### src/rtl/mem_arb_pkg.sv
// ============================================================================
// Module      : mem_arb_pkg
// Description : Shared types and constants for the two-port memory arbiter.
// Revision    : 1.0 - initial release
// ============================================================================
`default_nettype none

package mem_arb_pkg;

    localparam int DEF_ADDR_W = 32;
    localparam int DEF_DATA_W = 256;

    localparam logic PORT_I = 1'b0;
    localparam logic PORT_D = 1'b1;

    typedef enum logic [1:0] {
        IDLE = 2'd0,
        GNT0 = 2'd1,
        GNT1 = 2'd2
    } arb_state_e;

endpackage

`default_nettype wire

### src/rtl/mem_arb_if.sv
// ============================================================================
// Module      : mem_arb_if
// Description : Requester and memory-side signals of the arbiter, bundled.
// Revision    : 1.0 - initial release
// ============================================================================
`default_nettype none

interface mem_arb_if
    import mem_arb_pkg::*;
#(
    parameter int ADDR_W = DEF_ADDR_W,
    parameter int DATA_W = DEF_DATA_W
);
    logic              p0_req_i;
    logic              p0_write_i;
    logic [ADDR_W-1:0] p0_addr_i;
    logic [DATA_W-1:0] p0_data_i;
    logic [DATA_W-1:0] p0_data_o;
    logic              p0_ack_o;

    logic              p1_req_i;
    logic              p1_write_i;
    logic [ADDR_W-1:0] p1_addr_i;
    logic [DATA_W-1:0] p1_data_i;
    logic [DATA_W-1:0] p1_data_o;
    logic              p1_ack_o;

    logic              mem_enable_o;
    logic              mem_write_o;
    logic [ADDR_W-1:0] mem_addr_o;
    logic [DATA_W-1:0] mem_data_o;
    logic [DATA_W-1:0] mem_data_i;
    logic              mem_ack_i;

    // Arbiter view
    modport master (
        input  p0_req_i, p0_write_i, p0_addr_i, p0_data_i,
        output p0_data_o, p0_ack_o,
        input  p1_req_i, p1_write_i, p1_addr_i, p1_data_i,
        output p1_data_o, p1_ack_o,
        output mem_enable_o, mem_write_o, mem_addr_o, mem_data_o,
        input  mem_data_i, mem_ack_i
    );

    // Caches-plus-memory view
    modport slave (
        output p0_req_i, p0_write_i, p0_addr_i, p0_data_i,
        input  p0_data_o, p0_ack_o,
        output p1_req_i, p1_write_i, p1_addr_i, p1_data_i,
        input  p1_data_o, p1_ack_o,
        input  mem_enable_o, mem_write_o, mem_addr_o, mem_data_o,
        output mem_data_i, mem_ack_i
    );

endinterface

`default_nettype wire

### src/rtl/mem_arb_pick.sv
// ============================================================================
// Module      : mem_arb_pick
// Description : Combinational winner select; round-robin on last grant, or
//               fixed dcache priority when MEM_ARB_DCACHE_PRIO_EN is defined.
// Revision    : 1.0 - initial release
// ============================================================================
`default_nettype none

module mem_arb_pick
    import mem_arb_pkg::*;
(
`ifndef MEM_ARB_DCACHE_PRIO_EN
    input  logic last_i,
`endif
    input  logic req0_i,
    input  logic req1_i,
    output logic gnt_o,
    output logic valid_o
);

    always_comb begin
        valid_o = req0_i | req1_i;
        gnt_o   = PORT_I;
        if (req0_i && req1_i) begin
`ifdef MEM_ARB_DCACHE_PRIO_EN
            gnt_o = PORT_D;
`else
            // Tie goes to whichever port was not served last
            gnt_o = ~last_i;
`endif
        end else if (req1_i) begin
            gnt_o = PORT_D;
        end
    end

endmodule

`default_nettype wire

### src/rtl/mem_arbiter.sv
// ============================================================================
// Module      : mem_arbiter
// Description : Shares one memory port between icache (port 0) and dcache
//               (port 1). Option macro: MEM_ARB_DCACHE_PRIO_EN.
// Revision    : 1.0 - initial release
// ============================================================================
`default_nettype none

module mem_arbiter
    import mem_arb_pkg::*;
#(
    parameter int ADDR_W = DEF_ADDR_W,
    parameter int DATA_W = DEF_DATA_W
) (
    input  logic      clk_i,
    input  logic      rst_i,
    mem_arb_if.master bus
);

    arb_state_e        state_q, state_d;
    logic              mem_enable_q, mem_enable_d;
    logic              mem_write_q, mem_write_d;
    logic [ADDR_W-1:0] mem_addr_q, mem_addr_d;
    logic [DATA_W-1:0] mem_data_q, mem_data_d;
`ifndef MEM_ARB_DCACHE_PRIO_EN
    logic              last_q, last_d;
`endif

    logic              w_pick_gnt;
    logic              w_pick_valid;

    mem_arb_pick u_pick (
`ifndef MEM_ARB_DCACHE_PRIO_EN
        .last_i  (last_q),
`endif
        .req0_i  (bus.p0_req_i),
        .req1_i  (bus.p1_req_i),
        .gnt_o   (w_pick_gnt),
        .valid_o (w_pick_valid)
    );

    always_comb begin
        state_d      = state_q;
        mem_enable_d = mem_enable_q;
        mem_write_d  = mem_write_q;
        mem_addr_d   = mem_addr_q;
        mem_data_d   = mem_data_q;
`ifndef MEM_ARB_DCACHE_PRIO_EN
        last_d       = last_q;
`endif
        unique case (state_q)
            IDLE: begin
                if (w_pick_valid) begin
                    mem_enable_d = 1'b1;
                    if (w_pick_gnt == PORT_D) begin
                        state_d     = GNT1;
                        mem_write_d = bus.p1_write_i;
                        mem_addr_d  = bus.p1_addr_i;
                        mem_data_d  = bus.p1_data_i;
                    end else begin
                        state_d     = GNT0;
                        mem_write_d = bus.p0_write_i;
                        mem_addr_d  = bus.p0_addr_i;
                        mem_data_d  = bus.p0_data_i;
                    end
                end
            end
            GNT0, GNT1: begin
                // Address and data stay as-is after the ack; only enable/write drop
                if (bus.mem_ack_i) begin
                    state_d      = IDLE;
                    mem_enable_d = 1'b0;
                    mem_write_d  = 1'b0;
`ifndef MEM_ARB_DCACHE_PRIO_EN
                    last_d       = (state_q == GNT1) ? PORT_D : PORT_I;
`endif
                end
            end
            default: begin
                state_d = IDLE;
            end
        endcase
    end

    always_ff @(posedge clk_i or posedge rst_i) begin
        if (rst_i) begin
            state_q      <= IDLE;
            mem_enable_q <= 1'b0;
            mem_write_q  <= 1'b0;
            mem_addr_q   <= '0;
            mem_data_q   <= '0;
`ifndef MEM_ARB_DCACHE_PRIO_EN
            last_q       <= PORT_D;
`endif
        end else begin
            state_q      <= state_d;
            mem_enable_q <= mem_enable_d;
            mem_write_q  <= mem_write_d;
            mem_addr_q   <= mem_addr_d;
            mem_data_q   <= mem_data_d;
`ifndef MEM_ARB_DCACHE_PRIO_EN
            last_q       <= last_d;
`endif
        end
    end

    assign bus.mem_enable_o = mem_enable_q;
    assign bus.mem_write_o  = mem_write_q;
    assign bus.mem_addr_o   = mem_addr_q;
    assign bus.mem_data_o   = mem_data_q;

    assign bus.p0_ack_o  = bus.mem_ack_i & (state_q == GNT0);
    assign bus.p1_ack_o  = bus.mem_ack_i & (state_q == GNT1);
    assign bus.p0_data_o = bus.mem_data_i;
    assign bus.p1_data_o = bus.mem_data_i;

endmodule

`default_nettype wire

### src/flat_wrapper.sv
// flat-port wrapper written by rule: the top's interface ports become plain ports
module mem_arbiter_flat import mem_arb_pkg::*;
#(
    parameter int ADDR_W = DEF_ADDR_W,
    parameter int DATA_W = DEF_DATA_W
)
  (clk_i, rst_i, bus_p0_req_i, bus_p0_write_i, bus_p0_addr_i, bus_p0_data_i, bus_p0_data_o, bus_p0_ack_o, bus_p1_req_i, bus_p1_write_i, bus_p1_addr_i, bus_p1_data_i, bus_p1_data_o, bus_p1_ack_o, bus_mem_enable_o, bus_mem_write_o, bus_mem_addr_o, bus_mem_data_o, bus_mem_data_i, bus_mem_ack_i);
  mem_arb_if #(.ADDR_W(ADDR_W), .DATA_W(DATA_W)) bus_i ();
  input  logic clk_i;
  input  logic rst_i;
  input wire logic [$bits(bus_i.p0_req_i)-1:0] bus_p0_req_i;
  input wire logic [$bits(bus_i.p0_write_i)-1:0] bus_p0_write_i;
  input wire logic [$bits(bus_i.p0_addr_i)-1:0] bus_p0_addr_i;
  input wire logic [$bits(bus_i.p0_data_i)-1:0] bus_p0_data_i;
  output wire logic [$bits(bus_i.p0_data_o)-1:0] bus_p0_data_o;
  output wire logic [$bits(bus_i.p0_ack_o)-1:0] bus_p0_ack_o;
  input wire logic [$bits(bus_i.p1_req_i)-1:0] bus_p1_req_i;
  input wire logic [$bits(bus_i.p1_write_i)-1:0] bus_p1_write_i;
  input wire logic [$bits(bus_i.p1_addr_i)-1:0] bus_p1_addr_i;
  input wire logic [$bits(bus_i.p1_data_i)-1:0] bus_p1_data_i;
  output wire logic [$bits(bus_i.p1_data_o)-1:0] bus_p1_data_o;
  output wire logic [$bits(bus_i.p1_ack_o)-1:0] bus_p1_ack_o;
  output wire logic [$bits(bus_i.mem_enable_o)-1:0] bus_mem_enable_o;
  output wire logic [$bits(bus_i.mem_write_o)-1:0] bus_mem_write_o;
  output wire logic [$bits(bus_i.mem_addr_o)-1:0] bus_mem_addr_o;
  output wire logic [$bits(bus_i.mem_data_o)-1:0] bus_mem_data_o;
  input wire logic [$bits(bus_i.mem_data_i)-1:0] bus_mem_data_i;
  input wire logic [$bits(bus_i.mem_ack_i)-1:0] bus_mem_ack_i;
  assign bus_i.p0_req_i = bus_p0_req_i;
  assign bus_i.p0_write_i = bus_p0_write_i;
  assign bus_i.p0_addr_i = bus_p0_addr_i;
  assign bus_i.p0_data_i = bus_p0_data_i;
  assign bus_p0_data_o = bus_i.p0_data_o;
  assign bus_p0_ack_o = bus_i.p0_ack_o;
  assign bus_i.p1_req_i = bus_p1_req_i;
  assign bus_i.p1_write_i = bus_p1_write_i;
  assign bus_i.p1_addr_i = bus_p1_addr_i;
  assign bus_i.p1_data_i = bus_p1_data_i;
  assign bus_p1_data_o = bus_i.p1_data_o;
  assign bus_p1_ack_o = bus_i.p1_ack_o;
  assign bus_mem_enable_o = bus_i.mem_enable_o;
  assign bus_mem_write_o = bus_i.mem_write_o;
  assign bus_mem_addr_o = bus_i.mem_addr_o;
  assign bus_mem_data_o = bus_i.mem_data_o;
  assign bus_i.mem_data_i = bus_mem_data_i;
  assign bus_i.mem_ack_i = bus_mem_ack_i;
  mem_arbiter #(.ADDR_W(ADDR_W), .DATA_W(DATA_W)) u_core (.clk_i(clk_i), .rst_i(rst_i), .bus(bus_i));
endmodule
### config.mk
export PLATFORM = ihp-sg13g2
export DESIGN_NAME = mem_arbiter_flat
export DESIGN_NICKNAME = d
export VERILOG_FILES = /design/src/rtl/mem_arb_pkg.sv /design/src/rtl/mem_arb_if.sv /design/src/rtl/mem_arb_pick.sv /design/src/rtl/mem_arbiter.sv /design/src/flat_wrapper.sv
export SDC_FILE = /design/constraint.sdc
export NUM_CORES = 1
export LEC_CHECK = 0
export BUFFER_PORTS_ARGS = -buffer_cell sg13g2_buf_2
export CORE_AREA = 20 20 538 541
export CTS_CLUSTER_DIAMETER = 80
export DETAILED_ROUTE_END_ITERATION = 7
export DIE_AREA = 0 0 558 561
export GPL_TIMING_DRIVEN = 0
export HOLD_SLACK_MARGIN = 0.06
export PLACE_DENSITY = 0.42
export SYNTH_ARGS = -nofsm -noshare
export SYNTH_HDL_FRONTEND = slang
export SYNTH_SLANG_ARGS = --single-unit
### constraint.sdc
create_clock -name clk_i -period 14.3 [get_ports clk_i]
set_input_delay 0.715 -clock clk_i [delete_from_list [all_inputs] [get_ports clk_i]]
set_output_delay 0.715 -clock clk_i [all_outputs]
set_load 0.01 [all_outputs]
==> run summary <==
Hold Path End: u_core.bus.mem_enable_o$_DFFE_PP0P_
crit-path cells: buf_2, inv_2, o21ai_1, buf_2, buf_16, buf_1, buf_16, buf_1, buf_16, buf_1, mux2_1, mux2_1
Placeable Area: 268000 um2
min cycle time layout: 3310 ps
synthesized area: 30200 um2
Max Fclk: 0.302 GHz
Sw Pwr: 1180 uW
syn_nets: 2313
period utilization: 0.231
Reg power frac: 0.415
Syn Inst Count: 1474
P_leak: 14.2 uW
H-tree levels: 3
synth-to-layout area growth: 54.4%
critical path's largest stage delay: 550 ps
Post-synth top cells: mux2_1 (578), buf_1 (513), dfrbpq_1 (293), buf_8 (22), buf_2 (21)
clk slew on worst S/H paths: 20 ps
Top Usage Layer GRT: Metal3
WL per Instance: 61.5 um
number of buffers created by CTS: 53
critical path class: in2reg
DP HPWL: 172000 um
Fin. Hold Viols: 0
share of cells above drive strength 1: 0.499
CTS tree: built
DRC Markers: 0
status: complete, no violations
First-pass DRT Iterations: 4
Req. time, crit path: 14480 ps
Setup Skew: 9.48 ps
PortBufs: 1386
CTS Sinks: 293
Startpoint Class: input port
vias in the first global route: 18000
global-route usage over all layers: 0.0738
clock share of power: 0.223
Antenna Nets Post-Route: 0
CTS resizes: 0
crit path DAT: 3490 ps
Final Non-Filler Cells: 3054
grt ovf: 0
first-pass GRT wire length: 228000 um
Inst Count DP: 2978
Rel. slew slack: 0.712
most numerous cell in the Yosys netlist: mux2_1
top_reg_cell synth: dfrbpq_1
Ports: 1643
routability-driven placement congestion ratio: 0.683
grt Metal2 use: 0.145
CP Capture Type: register
maximum VDD drop: 0.865 mV
Hold Crit Depth: 1
r2r setup slk: 11330 ps
layout net count: 3872
RR Endpoint: u_core.bus.mem_data_o[82]$_DFFE_PP0P_
FF+latch count, synth: 293
Comb power frac: 0.362
multi-input logic area: 10700 um2
cts hold-fix bufs: 0
DIE WIDTH: 558 um
crit-path max FO: 8
Reg area: 14400 um2
via/cell ratio: 5.31
Synth area leader: dfrbpq_1
Initial DRC Count: 564
reg-to-reg startpoint: u_core.last_q$_DFFE_PP1P_
yosys synthesis warning count: 1
Clock Latency Late Sink: 310 ps
setup_tns: 0 ps
internal power: 3200 uW
grt Metal3 use: 0.146
CTS Root Cell: buf_16
fill cell count: 19300
worst hold path type: reg2reg
number of antenna diodes: 0
ranking of synthesized cells by area: dfrbpq_1 (48%), mux2_1 (35%), buf_1 (12%)
Tap Count: 0
Sw Ratio: 0.269
highest-delay cell along the critical path: buf_1
largest net degree at the start of global routing: 9
worst slew pin tran: 721 ps
initial core utilization: 0.113
PD cells: 94.2 nW/um2
share of Yosys cell area claimed by the top area cell type: 0.475
clk buf depth: 3
max-fanout violation count: 0
startpoint of the worst hold path: u_core.bus.mem_enable_o$_DFFE_PP0P_
RSZ-0062 raised after global routing: false
vias post-DR: 16200
max-slew violations: 0
Avg Cell Area, Syn: 20.5 um2
Metal4 GRT Util: 0.000344
# rows: 137
Final setup viols: 0
final WL: 188000 um
hold_ws: 306 ps
max cap viols: 0
post-synth cell types: 19
Die Footprint: 313000 um2
sequential share of the synthesized area: 0.475
Post-CTS Setup Bufs: 0
initial antenna violation count: 49
Die H: 561 um
R2R depth: 10
## power by group through the flow
stage / Combinational, uW / Sequential, uW / Clock [uW]
floorplan: 746 / 1910 / 0
global placement: 1590 / 1870 / 0
detailed placement: 1640 / 1830 / 0
CTS: 1640 / 1830 / 977
global route: 1730 / 1860 / 1020
finish: 1590 / 1820 / 979
## cell type report
class	count	area share
timing repair buffer	1504	0.288
sequential	293	0.308
clock inverter	10	0.00148
clock buffer	66	0.0628
multi-input combinational	597	0.229
buffer	579	0.110
inverter	5	0.000623
## kinds of logic after synthesis
group / after synthesis / share of synthesized area
muxes: 578 / 0.347
AOI/OAI and AO/OA: 5 / 0.00174
and+or+nand+nor: 14 / 0.00433
DFF: 293 / 0.475
buffers and inverters: 584 / 0.171
## metal layers
metal,vias to the layer above,routed length (um)
Metal5,-,2640
Metal3,354,100000
Metal1,7913,-
Metal2,7840,83100
Metal4,116,1800
## worst max-delay path by stage
stage | from | endpoint | slack (ps) | cells after the start
after detailed placement | bus_p0_req_i | u_core.bus.mem_data_o[82]$_DFFE_PP0P_ | 10500 | 12
after global routing | bus_p0_req_i | u_core.bus.mem_data_o[82]$_DFFE_PP0P_ | 10760 | 12
after floorplan | rst_i | u_core.bus.mem_addr_o[0]$_DFFE_PP0P_ | 8430 | 1
after CTS | bus_p0_req_i | u_core.bus.mem_data_o[82]$_DFFE_PP0P_ | 10860 | 12
after global placement | rst_i | u_core.bus.mem_data_o[190]$_DFFE_PP0P_ | 4900 | 2
final | bus_p0_req_i | u_core.bus.mem_data_o[82]$_DFFE_PP0P_ | 10990 | 12
## state kept, by name, summed over array words and instances (netlist names)
signal / count
u_core.bus.mem_write_o: 1
u_core.bus.mem_enable_o: 1
u_core.bus.mem_addr_o: 32
u_core.state_q: 2
u_core.last_q: 1
u_core.bus.mem_data_o: 256
## per-stage QoR
step / util / power, uW / instance area (um2) / worst slack, ps
after floorplan: - / 2650 / 30200 / 8430
after global placement: 0.160 / 3450 / 42800 / 4900
after detailed placement: 0.163 / 3470 / 43600 / 10500
after CTS: 0.174 / 4450 / 46600 / 10860
after global routing: 0.174 / 4600 / 46600 / 10760
final: 0.174 / 4390 / 46600 / 10990
## cell usage in the layout, fill, tap and decap left out
master / instances
nand2_1: 1
nor2_1: 3
nor3_1: 4
nor3_2: 1
a21oi_1: 2
buf_1: 631
inv_4: 2
inv_2: 3
buf_16: 75
buf_4: 11
buf_2: 1407
and3_1: 1
o21ai_1: 1
dfrbpq_1: 293
a21o_1: 2
mux2_1: 578
nor2b_1: 1
nand2b_1: 3
buf_8: 25
inv_1: 10
## worst max-delay path: cells and delay by family
family          cells  cell delay (ps)
compound gates      1               80
buf+inv             9             2240
mux                 2              430
Note: power is estimated with default switching activity, not from simulation.
